## src/rtl/fetch_unit.sv

```systemverilog
// fetch_unit -- instruction fetch stage.
//
// Holds the architectural PC, issues one request per instruction to a
// variable-latency instruction memory, registers the returned word and
// presents it (with its PC) until the datapath retires it. It then picks the
// next PC from PCsel / alu_result. Faults (memory timeout, misaligned
// redirect, non-32-bit encoding) are sticky until reset.
//
// Ports:
//   clk, rst_n        clock, asynchronous active-low reset
//   imem_req          one-cycle fetch request pulse (FETCH state)
//   imem_addr         fetch address, always equal to pc
//   imem_rdata        instruction word, valid with imem_rvalid
//   imem_rvalid       response strobe from instruction memory
//   retire            datapath finished current instruction (VALID only)
//   PCsel             1 = redirect to alu_result on retire
//   alu_result        branch/jump target
//   instruction       registered instruction word
//   pc, pc_plus4      PC of presented instruction and pc + 4
//   instr_valid       instruction/pc are valid
//   fault             sticky fault flag
//   fault_cause       00 none, 01 timeout, 10 misaligned, 11 illegal length
//   instret           retired instruction count
module fetch_unit #(
  parameter logic [31:0] RESET_PC = 32'h0000_0000,
  parameter int          TIMEOUT  = 16
) (
  input  logic        clk,
  input  logic        rst_n,
  output logic        imem_req,
  output logic [31:0] imem_addr,
  input  logic [31:0] imem_rdata,
  input  logic        imem_rvalid,
  input  logic        retire,
  input  logic        PCsel,
  input  logic [31:0] alu_result,
  output logic [31:0] instruction,
  output logic [31:0] pc,
  output logic [31:0] pc_plus4,
  output logic        instr_valid,
  output logic        fault,
  output logic [1:0]  fault_cause,
  output logic [31:0] instret
);

  typedef enum logic [1:0] {
    S_FETCH = 2'd0,
    S_WAIT  = 2'd1,
    S_VALID = 2'd2,
    S_FAULT = 2'd3
  } state_t;

  localparam logic [7:0] WAIT_LAST = 8'(TIMEOUT - 1);

  state_t      state, state_next;
  logic [7:0]  wait_cnt;
  logic [1:0]  cause_next;
  logic        capture;
  logic        advance;
  logic [31:0] target;

  assign pc_plus4    = pc + 32'd4;
  assign imem_addr   = pc;
  // The request is qualified with rst_n so no pulse escapes while reset is held.
  assign imem_req    = (state == S_FETCH) && rst_n;
  assign instr_valid = (state == S_VALID);

  always_comb begin
    state_next = state;
    cause_next = 2'b00;
    capture    = 1'b0;
    advance    = 1'b0;
    // Bit 0 of a redirect is always cleared, matching JALR semantics.
    target     = PCsel ? (alu_result & ~32'd1) : pc_plus4;
    case (state)
      S_FETCH: state_next = S_WAIT;
      S_WAIT: begin
        // A response wins over a timeout landing in the same cycle.
        if (imem_rvalid) begin
          if (imem_rdata[1:0] == 2'b11) begin
            capture    = 1'b1;
            state_next = S_VALID;
          end else begin
            cause_next = 2'b11;
            state_next = S_FAULT;
          end
        end else if (wait_cnt == WAIT_LAST) begin
          cause_next = 2'b01;
          state_next = S_FAULT;
        end
      end
      S_VALID: begin
        if (retire) begin
          advance = 1'b1;
          if (PCsel && target[1]) begin
            cause_next = 2'b10;
            state_next = S_FAULT;
          end else begin
            state_next = S_FETCH;
          end
        end
      end
      S_FAULT: state_next = S_FAULT;
      default: state_next = S_FAULT;
    endcase
  end

  always_ff @(posedge clk or negedge rst_n) begin
    if (!rst_n) begin
      state <= S_FETCH;
    end else begin
      state <= state_next;
    end
  end

  always_ff @(posedge clk or negedge rst_n) begin
    if (!rst_n) begin
      pc          <= RESET_PC;
      instruction <= 32'h0000_0013;
      instret     <= 32'd0;
      wait_cnt    <= 8'd0;
      fault       <= 1'b0;
      fault_cause <= 2'b00;
    end else begin
      if (state == S_FETCH) begin
        wait_cnt <= 8'd0;
      end else if (state == S_WAIT) begin
        wait_cnt <= wait_cnt + 8'd1;
      end
      if (capture) begin
        instruction <= imem_rdata;
      end
      // A misaligned redirect still updates pc and counts as retired.
      if (advance) begin
        pc      <= target;
        instret <= instret + 32'd1;
      end
      // Cause is latched only on entry, so FAULT never overwrites it.
      if ((state_next == S_FAULT) && (state != S_FAULT)) begin
        fault       <= 1'b1;
        fault_cause <= cause_next;
      end
    end
  end

endmodule

```

## config.mk

```make
export PLATFORM = asap7
export DESIGN_NAME = fetch_unit
export DESIGN_NICKNAME = d
export VERILOG_FILES = /design/src/rtl/fetch_unit.sv
export SDC_FILE = /design/constraint.sdc
export NUM_CORES = 1
export LEC_CHECK = 0
export BUFFER_PORTS_ARGS = -buffer_cell BUFx2_ASAP7_75t_R
export CAP_MARGIN = 20
export CORE_MARGIN = 1
export CORE_UTILIZATION = 25
export CORNER = WC
export CTS_CLUSTER_DIAMETER = 50
export CTS_CLUSTER_SIZE = 10
export DETAILED_ROUTE_END_ITERATION = 12
export PLACE_DENSITY = 0.52
export SLEW_MARGIN = 0
export SYNTH_ARGS = -nofsm -noshare
export SYNTH_HDL_FRONTEND = slang
export SYNTH_SLANG_ARGS = --single-unit
```

## constraint.sdc

```tcl
# times in ps, capacitances in fF
create_clock -name clk -period 780 [get_ports clk]
set_input_delay 156 -clock clk [delete_from_list [all_inputs] [get_ports clk]]
set_output_delay 156 -clock clk [all_outputs]
set_load 3 [all_outputs]
```

==> summary.md, run 1 <==
| Metric | Value |
|---|---|
| Outcome | finished clean |
| Clk_skew | 11.4 ps |
| Power Total | 648 µW |
| Crit-path max FO | 12 |
| Syn Inst Count | 684 |
| Top cell type's share of synthesized area | 0.441 |
| Fin. Hold Viols | 0 |
| R2R depth | 5 |
| GRT overflow | 0 |
| DRT Wirelength | 2.39 mm |
| # setup viols final | 0 |
| Die Ht | 21.3 µm |
| Critical Path RT | 624 ps |
| Area grow syn2layout | 25.2% |
| Crit Path Category | reg -> out |
| Worst-skew pair later-pin latency | 104 ps |
| Largest net degree at the start of global routing | 46 |
| Share of cells above drive strength 1 | 0.428 |
| Die Span X | 21.3 µm |
| Critical path endpoint category | output pin |
| Via Count | 7136 |
| Worst r2r src | state[0] |
| Post-synth ARST share | 1.00 |
| Max cap viols | 0 |
| Slew Limit Headroom | 0.181 |
| Yosys warnings | 1 |
| Hold Path Class | in -> async |
| Vias in the first global route | 6734 |
| Setup crit start kind | flop |
| VDD IR-drop max | 0.00107 V |
| FF/Latch Area | 40.9 µm² |
| DRC | 0 |
| Placed Area | 114 µm² |
| Post-route antenna net violation count | 0 |
| CTS HTree Levels | 3 |
| Final period utilization | 0.968 |
| Nets@finish | 1046 |
| Least-Margin Pin Slew | 262 ps |
| Reg-to-Reg End | instret[20] |
| Max Fclk | 1320 MHz |
| Post-layout min period | 755 ps |
| Placed Cells | 1103 |
| Reg clk slew, reported paths | 51 ps |
| Finished Cell Area | 116 µm² |
| Multi-input gate area | 41.2 µm² |
| Fill cells | 1780 |
| Pwr dens | 5580 mW/mm² |
| Seq cells post-synth | 108 |
| CTS Hold Buffers Added | 0 |
| RSZ-0062 raised after global routing | no |
| Clock sinks | 108 |
| Wire per inst | 2.13 µm |
| Setup TNS | 0 ps |
| R2R setup slack | 180 ps |
| Port bufs | 229 |
| Clock Tree Root | BUFx4 |
| CP arrival | 599 ps |
| CTS Buf Count | 9 |
| Pre-antenna DRT Iters | 4 |
| Leak Pwr | 1.14 µW |
| Post-synthesis sequential area ratio | 0.441 |
| Syn Area/Cell | 0.136 µm² |
| Clk buf depth | 2 |
| Ys flop type | DFFASRHQNx1 |
| Core area | 369 µm² |
| Die ar. | 452 µm² |
| Gpl congestion | 0.546 |
| CTS tree | done |
| Initial Util | 0.252 |
| Pins Over Slew Limit | 0 |
| Io pins | 234 |
| # diodes | 0 |
| Post-route insts no fill | 1124 |
| Unique masters post-synth | 34 |
| Worst hold slack | 64.3 ps |
| First-pass GRT wire length | 3.65 mm |
| DP HPWL | 1.77 mm |
| Cell Rows | 71 |
| Area leader, netlist | DFFASRHQNx1 |
| Synth area leaders | DFFASRHQNx1 (44%), XNOR2x2 (8.3%), AO21x1 (5.6%) |
| Vias per std cell | 6.35 |
| Post-Syn Area | 92.8 µm² |
| Starting DRT DRC Count | 161 |
| All-Layer GR Usage | 0.0633 |
cell usage after synthesis (8+ instances only):
cell type    number
DFFASRHQNx1     108
NAND2x1          12
AND3x1           17
OR3x1            41
OA21x2           26
OR2x2            17
OAI21x1          10
NOR2x1           19
INVx1           114
AO21x1           59
BUFx2            69
AND2x2           50
XNOR2x2          48
OR4x1            29
OA211x2           8
OR5x1            12
worst max-delay path by stage:
stage / startpoint / end / slack [ps] / depth (start not counted)
after floorplan: imem_addr[2] / pc_plus4[31] / 127 / 8
after global placement: imem_addr[3] / pc_plus4[31] / 118 / 6
after detailed placement: imem_addr[3] / pc_plus4[31] / 117 / 6
after CTS: imem_addr[5] / pc_plus4[24] / 4 / 7
after global routing: imem_addr[10] / pc_plus4[24] / 4 / 7
final: imem_addr[10] / pc_plus4[24] / 25 / 7
cells by family after synthesis:
kind of cell,after synthesis,synth area share
AO/OA/AOI/OAI,134,0.154
XOR/XNOR,49,0.0847
buffers and inverters,187,0.114
flip-flops,108,0.441
other,2,0.000943
AND/OR/NAND/NOR,204,0.204
power breakdown:
part	internal, µW	leakage [µW]	switching [µW]
registers	185	0.264	39.7
logic	158	0.841	192
clock network	25.2	0.0305	48.3
total	368	1.14	280
state kept, by name (all words and copies together), names as in the netlist:
| name | count |
|---|---|
| fault | 1 |
| fault_cause | 2 |
| imem_addr | 31 |
| instret | 32 |
| instruction | 32 |
| state | 2 |
| wait_cnt | 8 |
cells in the final DEF, fill, tap and decap left out, drive strengths merged:
cell type,instances
AND2,50
AND3,17
AND4,2
AND5,1
AO21,59
AO22,3
AO221,2
AO222,1
AO32,3
AOI21,4
AOI211,3
AOI22,4
BUF,256
CKINVDC,1
DFFASRHQN,108
INV,119
NAND2,12
NOR2,19
NOR3,4
OA21,26
OA211,8
OA22,2
OA222,1
OA33,1
OAI21,10
OAI22,7
OR2,17
OR3,41
OR4,29
OR5,12
TIEHI,108
TIELO,3
XNOR2,48
XOR2,1
worst max-delay path, stage by stage (launching register included):
cell and delay, ps:
DFFASRHQNx1 120, OR4x1 75, OR3x2 78, BUFx6f 47, OR4x1 73, OAI21x1 27
OA21x2 39, BUFx2 35
per-stage QoR:
stage / util / setup WS [ps]
global placement: 0.309 / 118
detailed placement: 0.309 / 117
floorplan: - / 127
CTS: 0.315 / 3.97
global route: 0.315 / 4.25
finish: 0.315 / 25.0
area by class of cell:
type | count | area share
multi-input combinational | 387 | 0.354
sequential | 108 | 0.352
timing repair buffer | 246 | 0.156
inverter | 114 | 0.0430
tie | 111 | 0.0418
tap | 142 | 0.0356
clock buffer | 10 | 0.00966
clock inverter | 6 | 0.00740
timing repair:
item / 4_1_cts / 5_1_grt
setup buffers: 4 / 1
gates cloned: 0 / 0
resized for setup: 1 / 1
setup endpoints to repair: 2 / 4
layer usage:
layer  GRT usage  vias up  wire [µm]
M3         0.114      376       1050
M4        0.0302      105        249
M5        0.0188        0         83
M6             0        0          0
M7             0        -          0
M2         0.149     3971       1010
M1             -     2684          -
No activity file was read; power rests on OpenSTA's default activity.
==> run 2: changes to the inputs <==
Settings changed: ABC_AREA from default to 1, CAP_MARGIN 20 to default.
Clock period 780 ps to 760 ps, I/O delays scaled along.
==> run 2 against run 1 <==
Against the previous run: count of clock-buffer cells in the layout grew 1; combinational power grew 14%; largest cell class unchanged; critical endpoint is now pc_plus4[23]; die area is 11% higher; total power is 11% higher; critical path type unchanged; design area is 9.9% higher; global-route usage increased by 0.20 points; critical path depth up 2; final cell count increased by 12%; register-to-register slack improved by 43 ps.
==> summary.md, run 2 <==
| Metric | Value |
|---|---|
| Outcome | finished clean (unchanged) |
| Die Span X | 22.4 µm (was 21.3 µm) |
| Io pins | 234 (unchanged) |
| DR WL M3 | 1.22 mm (was 1.05 mm) |
| Top-count cell post-synth | INVx1 (unchanged) |
| Die ar. | 502 µm² (was 452 µm²) |
| CTS Buf Count | 9 (unchanged) |
| Initial Util | 0.252 (about the same) |
| Clk buf depth | 2 (unchanged) |
| Crit-path max cell delay | 119 ps (was 120 ps) |
| Slowest stage cell on the critical path | DFFASRHQNx1 (unchanged) |
| Worst-skew pair later-pin latency | 107 ps (was 104 ps) |
| # diodes | 0 (unchanged) |
| Post-route antenna net violation count | 0 (unchanged) |
| Post-layout util | 0.310 (was 0.315) |
| R2R depth | 5 (unchanged) |
| Slew Limit Headroom | 0.286 (was 0.181) |
| Post-synth ARST share | 1.00 (unchanged) |
| Crit Path Category | reg -> out (unchanged) |
| Critical Path RT | 608 ps (was 624 ps) |
| Cell depth of the worst setup path | 9 (was 7) |
| Switching Fraction | 0.454 (was 0.431) |
| Worst-path cell chain | NOR2x1 -> NAND2x2 -> NOR2x2 -> NAND2x1 -> INVx1 -> AO21x1 -> NAND2x1 -> INVx1 -> BUFx2 (was OR4x1 -> OR3x2 -> BUFx6f -> OR4x1 -> OAI21x1 -> OA21x2 -> BUFx2) |
| Power share of the sequential group | 0.346 (about the same) |
| Worst r2r src | state[1] (was state[0]) |
| Largest net degree at the start of global routing | 56 (was 46) |
| Gpl congestion | 0.553 (was 0.546) |
| Vias in the first global route | 7294 (was 6734) |
| Share of cells above drive strength 1 | 0.335 (was 0.428) |
| Reg clk slew, reported paths | 49 ps (was 51 ps) |
| Worst Path Buf+Inv | 3 (was 2) |
| Vias per std cell | 6.07 (was 6.35) |
| VDD IR-drop max | 0.00123 V (was 0.00107 V) |
| Hold Path Class | in -> async (unchanged) |
| Max Fclk | 1410 MHz |
| Unique masters post-synth | 31 (was 34) |
| Switching Power | 326 µW (was 280 µW) |
| DRT Wirelength | 2.70 mm (was 2.39 mm) |
| Fin. Hold Viols | 0 (unchanged) |
| Least-Margin Pin Slew | 228 ps (was 262 ps) |
| Pwr dens | 5640 mW/mm² (was 5580 mW/mm²) |
| Critical path endpoint category | output pin (unchanged) |
| Syn Inst Count | 810 (was 684) |
| Post-Syn Area | 104 µm² (was 92.8 µm²) |
| Core area | 412 µm² (was 369 µm²) |
| Clock sinks | 108 (unchanged) |
| Setup crit start kind | flop (unchanged) |
| Crit-path max FO | 6 (was 12) |
| Yosys warnings | 1 (unchanged) |
| Crit-path leading delay family | simple AND/OR/NAND/NOR gates (unchanged) |
| Post-layout min period | 708 ps |
| CTS tree | done (unchanged) |
| DP HPWL | 2.13 mm (was 1.77 mm) |
| Starting DRT DRC Count | 137 (was 161) |
| Commonest non-fill, non-tap cell in the layout | BUFx2 (unchanged) |
| Area grow syn2layout | 22.7% (was 25.2%) |
| Nets@finish | 1176 (was 1046) |
| CP Capture Point | pc_plus4[23] (was pc_plus4[24]) |
| Int Power | 392 µW (was 368 µW) |
| M2 Wirelength | 1.15 mm (was 1.01 mm) |
| Ys flop type | DFFASRHQNx1 (unchanged) |
| Seq cells post-synth | 108 (unchanged) |
| RSZ-0062 raised after global routing | no (unchanged) |
| Syn Area/Cell | 0.129 µm² (was 0.136 µm²) |
| Synth top cells by count | INVx1 (139), NAND2x1 (118), DFFASRHQNx1 (108), NOR2x1 (100), BUFx2 (53) (was INVx1 (114), DFFASRHQNx1 (108), BUFx2 (69), AO21x1 (59), AND2x2 (50)) |
| Comb power frac | 0.554 (was 0.540) |
| Wire per inst | 2.14 µm (was 2.13 µm) |
| FF/Latch Area | 40.9 µm² (unchanged) |
| Fill cells | 2096 (was 1780) |
| Clock share of power | 0.100 (was 0.113) |
| Leak Pwr | 1.23 µW (was 1.14 µW) |
| Synth area leaders | DFFASRHQNx1 (39%), NAND2x1 (9.9%), NOR2x1 (8.4%) (was DFFASRHQNx1 (44%), XNOR2x2 (8.3%), AO21x1 (5.6%)) |
| Most frequent cells in the layout | BUFx2 (237), INVx1 (138), NAND2x1 (118) (was BUFx2 (241), INVx1 (113), DFFASRHQNx1 (108), TIEHIx1 (108), AO21x1 (59)) |
| CTS resizes | 0 (was 1) |
| Setup TNS | 0 ps (unchanged) |
| Via Count | 7657 (was 7136) |
| Clk_skew | 8.81 ps (was 11.4 ps) |
| R2R setup slack | 223 ps (was 180 ps) |
| Max cap viols | 0 (unchanged) |
| Cell Rows | 75 (was 71) |
| CP arrival | 556 ps (was 599 ps) |
| Reg-to-Reg End | instret[8] (was instret[20]) |
| Multi-input gate area | 52.1 µm² (was 41.2 µm²) |
| Top cell type's share of synthesized area | 0.393 (was 0.441) |
| All-Layer GR Usage | 0.0653 (was 0.0633) |
| Area leader, netlist | DFFASRHQNx1 (unchanged) |
| # setup viols final | 0 (unchanged) |
| GRT overflow | 0 (unchanged) |
| Final period utilization | 0.932 |
| Routed wl M4 | 225 µm (was 249 µm) |
| CTS HTree Levels | 3 (unchanged) |
| Port bufs | 229 (unchanged) |
| First-pass GRT wire length | 4.10 mm (was 3.65 mm) |
| Pins Over Slew Limit | 0 (unchanged) |
| Pre-antenna DRT Iters | 4 (unchanged) |
| Worst setup path startpoint | imem_addr[5] (was imem_addr[10]) |
| Die Ht | 22.4 µm (was 21.3 µm) |
| DRC | 0 (unchanged) |
| Post-synthesis sequential area ratio | 0.393 (was 0.441) |
| Clock Tree Root | BUFx4 (unchanged) |
==> run 2: area by class of cell <==
type,instances,share of cell area
Clock inverter,5,0.00342
Sequential cell,108,0.321
Tie cell,111,0.0380
Inverter,141,0.0487
Multi-Input combinational cell,496,0.408
Timing Repair Buffer,240,0.138
Clock buffer,11,0.00913
Tap cell,150,0.0342
==> run 2: through the flow <==
step | hold slack, ps | setup WS [ps] | total power, µW | area [µm²] | cells
floorplan | 78.2 | 183 | 548 | 109 | 919
global placement | 81.7 | 131 | 655 | 126 | 1243
detailed placement | 81.2 | 127 | 656 | 126 | 1243
CTS | 40.0 | 22.8 | 730 | 128 | 1260
global route | 34.7 | 11.1 | 756 | 128 | 1262
finish | 46.5 | 51.7 | 720 | 128 | 1262
==> run 2: worst min path at each step <==
stage / start / end / slack [ps] / cells past startpoint
after floorplan: instruction[0] / instruction[0] / 78 / 1
after global placement: instruction[1] / instruction[1] / 82 / 1
after detailed placement: instruction[0] / instruction[0] / 81 / 1
final: rst_n / instret[10] / 47 / 1
after CTS: rst_n / instret[13] / 40 / 1
after global routing: rst_n / instret[10] / 35 / 1
==> run 2: what timing repair did <==
item / CTS / global route
pin swaps: 0 / 0
setup buffers: 1 / 2
hold buffers: 0 / 0
setup endpoints to repair: 1 / 1
==> run 2: per-layer routing <==
layer  track usage  share of wire  vias to the layer above
M1               -              -                     2950
M6               0              0                        0
M3           0.123           0.45                      341
M7               0              0                        -
M5          0.0185          0.040                        2
M4          0.0313          0.083                      129
M2           0.149           0.43                     4235
==> run 2: cells by family (layout without fill, tap and decap cells) <==
group | count (synthesis) | in the layout | synth area share
flops | 108 | 108 | 0.393
xor+xnor | 43 | 43 | 0.0665
other cells | 2 | 111 | 0.000840
buf+inv | 204 | 397 | 0.105
simple gates | 305 | 305 | 0.276
compound gates | 148 | 148 | 0.158
==> run 2: power groups by stage <==
stage,Sequential [µW],Combinational (µW),Clock [µW]
6_report,249,399,71.7
2_1_floorplan,243,305,0
4_1_cts,251,404,75.6
5_1_grt,254,422,79.6
3_3_place_gp,255,400,0
3_5_place_dp,255,401,0
==> run 3: changes to the inputs <==
Settings changed: ABC_AREA 1 to 0.
==> run 3 against run 2 <==
Against the previous run: non-clock buffer count rose by 16; sequential power fell by 9.2%; combinational power fell by 7.5%; hold slack improved by 2.1 ps; total power fell by 7.3%; clock skew barely moved; first-iteration DRC count rose by 18%; design area fell by 8.5%; global-route usage fell by 0.14 points; wire length fell by 10%; clock power barely moved; critical endpoint is now pc_plus4[24]; largest cell class unchanged.
==> summary.md, run 3 (same netlist as run 1, synthesis figures left out) <==
| Metric | Value |
|---|---|
| # diodes | 0 (unchanged) |
| Share of cells above drive strength 1 | 0.433 (was 0.335) |
| Leak Pwr | 1.15 µW (was 1.23 µW) |
| Crit Path Category | reg -> out (unchanged) |
| Pwr dens | 5710 mW/mm² (was 5640 mW/mm²) |
| GRT overflow | 0 (unchanged) |
| Port bufs | 229 (unchanged) |
| Clock sinks | 108 (unchanged) |
| Die Ht | 21.3 µm (was 22.4 µm) |
| Starting DRT DRC Count | 162 (was 137) |
| Pins Over Slew Limit | 0 (unchanged) |
| Worst-skew pair later-pin latency | 103 ps (was 107 ps) |
| # setup viols final | 0 (unchanged) |
| Placed Area | 114 µm² (was 126 µm²) |
| Wire per inst | 2.14 µm (about the same) |
| CTS Hold Buffers Added | 0 (unchanged) |
| Gpl congestion | 0.548 (was 0.553) |
| Initial Util | 0.252 (about the same) |
| Commonest non-fill, non-tap cell in the layout | BUFx2 (unchanged) |
| Slew Limit Headroom | 0.317 (was 0.286) |
| Least-Margin Pin Slew | 218 ps (was 228 ps) |
| Vias per std cell | 6.35 (was 6.07) |
| DRT Wirelength | 2.43 mm (was 2.70 mm) |
| Cell Rows | 71 (was 75) |
| Clk buf depth | 2 (unchanged) |
| CTS HTree Levels | 3 (unchanged) |
| Most frequent cells in the layout | BUFx2 (251), INVx1 (113), DFFASRHQNx1 (108), TIEHIx1 (108), AO21x1 (59) (was BUFx2 (237), INVx1 (138), NAND2x1 (118)) |
| DP HPWL | 1.77 mm (was 2.13 mm) |
| First-pass GRT wire length | 3.66 mm (was 4.10 mm) |
| Fin. Hold Viols | 0 (unchanged) |
| Hold Path Class | in -> async (unchanged) |
| Die Span X | 21.3 µm (was 22.4 µm) |
| Post-route insts no fill | 1134 (was 1262) |
| Via Count | 7203 (was 7657) |
| Post-layout min period | 737 ps (was 708 ps) |
| Clk_skew | 8.77 ps (was 8.81 ps) |
| All-Layer GR Usage | 0.0639 (was 0.0653) |
| Fill cells | 1841 (was 2096) |
| CTS Buf Count | 9 (unchanged) |
| Pre-antenna DRT Iters | 3 (was 4) |
| Setup TNS | 0 ps (unchanged) |
| Critical Path RT | 608 ps (about the same) |
| RSZ-0062 raised after global routing | yes (was no) |
| VDD IR-drop max | 0.00125 V (was 0.00123 V) |
| Vias in the first global route | 6656 (was 7294) |
| Final period utilization | 0.970 (was 0.932) |
| Core area | 369 µm² (was 412 µm²) |
| Finished Cell Area | 117 µm² (was 128 µm²) |
| Placed Cells | 1104 (was 1243) |
| CTS tree | done (unchanged) |
| Max cap viols | 0 (unchanged) |
| DR WL M3 | 1.07 mm (was 1.22 mm) |
| Area grow syn2layout | 26.0% (was 22.7%) |
| Post-route antenna net violation count | 0 (unchanged) |
| Critical path endpoint category | output pin (unchanged) |
| DRC | 0 (unchanged) |
| Setup crit start kind | flop (unchanged) |
| Max Fclk | 1360 MHz (was 1410 MHz) |
| Largest net degree at the start of global routing | 78 (was 56) |
| Io pins | 234 (unchanged) |
| Outcome | finished clean (unchanged) |
| Clock Tree Root | BUFx4 (unchanged) |
| Reg clk slew, reported paths | 54 ps (was 49 ps) |
| CP arrival | 585 ps (was 556 ps) |
| Nets@finish | 1056 (was 1176) |
| Routed wl M4 | 235 µm (was 225 µm) |
| M2 Wirelength | 1.05 mm (was 1.15 mm) |
| Crit-path max FO | 6 (unchanged) |
| Die ar. | 452 µm² (was 502 µm²) |
| DR top layer | M5 |
-- run 3: cell count changes in the layout (fill, tap and decap cells not counted), sizes merged, moves of 12 or more --
cell,change
AND2,+24
AO21,+23
BUF,+14
INV,-26
NAND2,-110
NOR2,-86
OAI21,-24
OR2,+13
OR3,+32
OR4,+29
OR5,+12
XNOR2,+48
XOR2,-42
-- run 3: cell type report --
| cell class | instances | area [µm²] | area share |
|---|---|---|---|
| clock buffer | 9 | 0.919 | 0.00786 |
| tie | 111 | 4.86 | 0.0415 |
| inverter | 114 | 5.00 | 0.0428 |
| clock inverter | 7 | 0.919 | 0.00786 |
| sequential | 108 | 40.9 | 0.350 |
| timing repair buffer | 256 | 18.9 | 0.162 |
| tap | 142 | 4.14 | 0.0354 |
| multi-input combinational | 387 | 41.2 | 0.352 |
-- run 3: final timing paths --
check                                 endpoint  slack (ps)           start  cells past startpoint
min in group clk                 imem_addr[25]          69  alu_result[25]                      3
worst min-delay path               instret[30]          49           rst_n                      1
worst max-delay path              pc_plus4[24]          23   imem_addr[15]                      6
max in group asynchronous       instruction[4]         502           rst_n                      2
worst max register to register     instret[20]         163        state[0]                      5
worst min register to register           fault          81           fault                      1
-- run 3: repair_timing --
| item | CTS | global route |
|---|---|---|
| setup endpoints to repair | 10 | 6 |
| gates resized for setup | 1 | 3 |
| pin swaps | 0 | 3 |
| setup buffers | 5 | 9 |
-- run 3: per-layer routing --
layer  GRT usage  vias to the layer above
M7             0                        -
M6             0                        0
M5        0.0189                        0
M4        0.0297                      109
M3         0.114                      422
M2         0.152                     3968
M1             -                     2704
-- run 3: metrics by stage --
| step | hold WS, ps | total power (µW) | utilization | setup slack [ps] |
|---|---|---|---|---|
| global route | 41.9 | 697 | 0.317 | 1.01 |
| finish | 48.6 | 667 | 0.317 | 23.1 |
| detailed placement | 81.6 | 594 | 0.309 | 98.8 |
| global placement | 82.2 | 593 | 0.309 | 99.3 |
| CTS | 47.1 | 670 | 0.315 | 0.887 |
| floorplan | 78.2 | 495 | - | 111 |
-- run 3: critical path, cell delays in order, from the launching register on --
cell,delay (ps)
DFFASRHQNx1,133
OR5x1,106
OR2x2,61
OR4x1,77
OAI21x1,27
OA21x2,39
BUFx2,35
-- run 3: power breakdown --
part	switching (µW)	total, µW	internal [µW]
Combinational	202	369	166
Sequential	36.8	226	189
Clock	50.0	71.8	21.8
Total	289	667	377
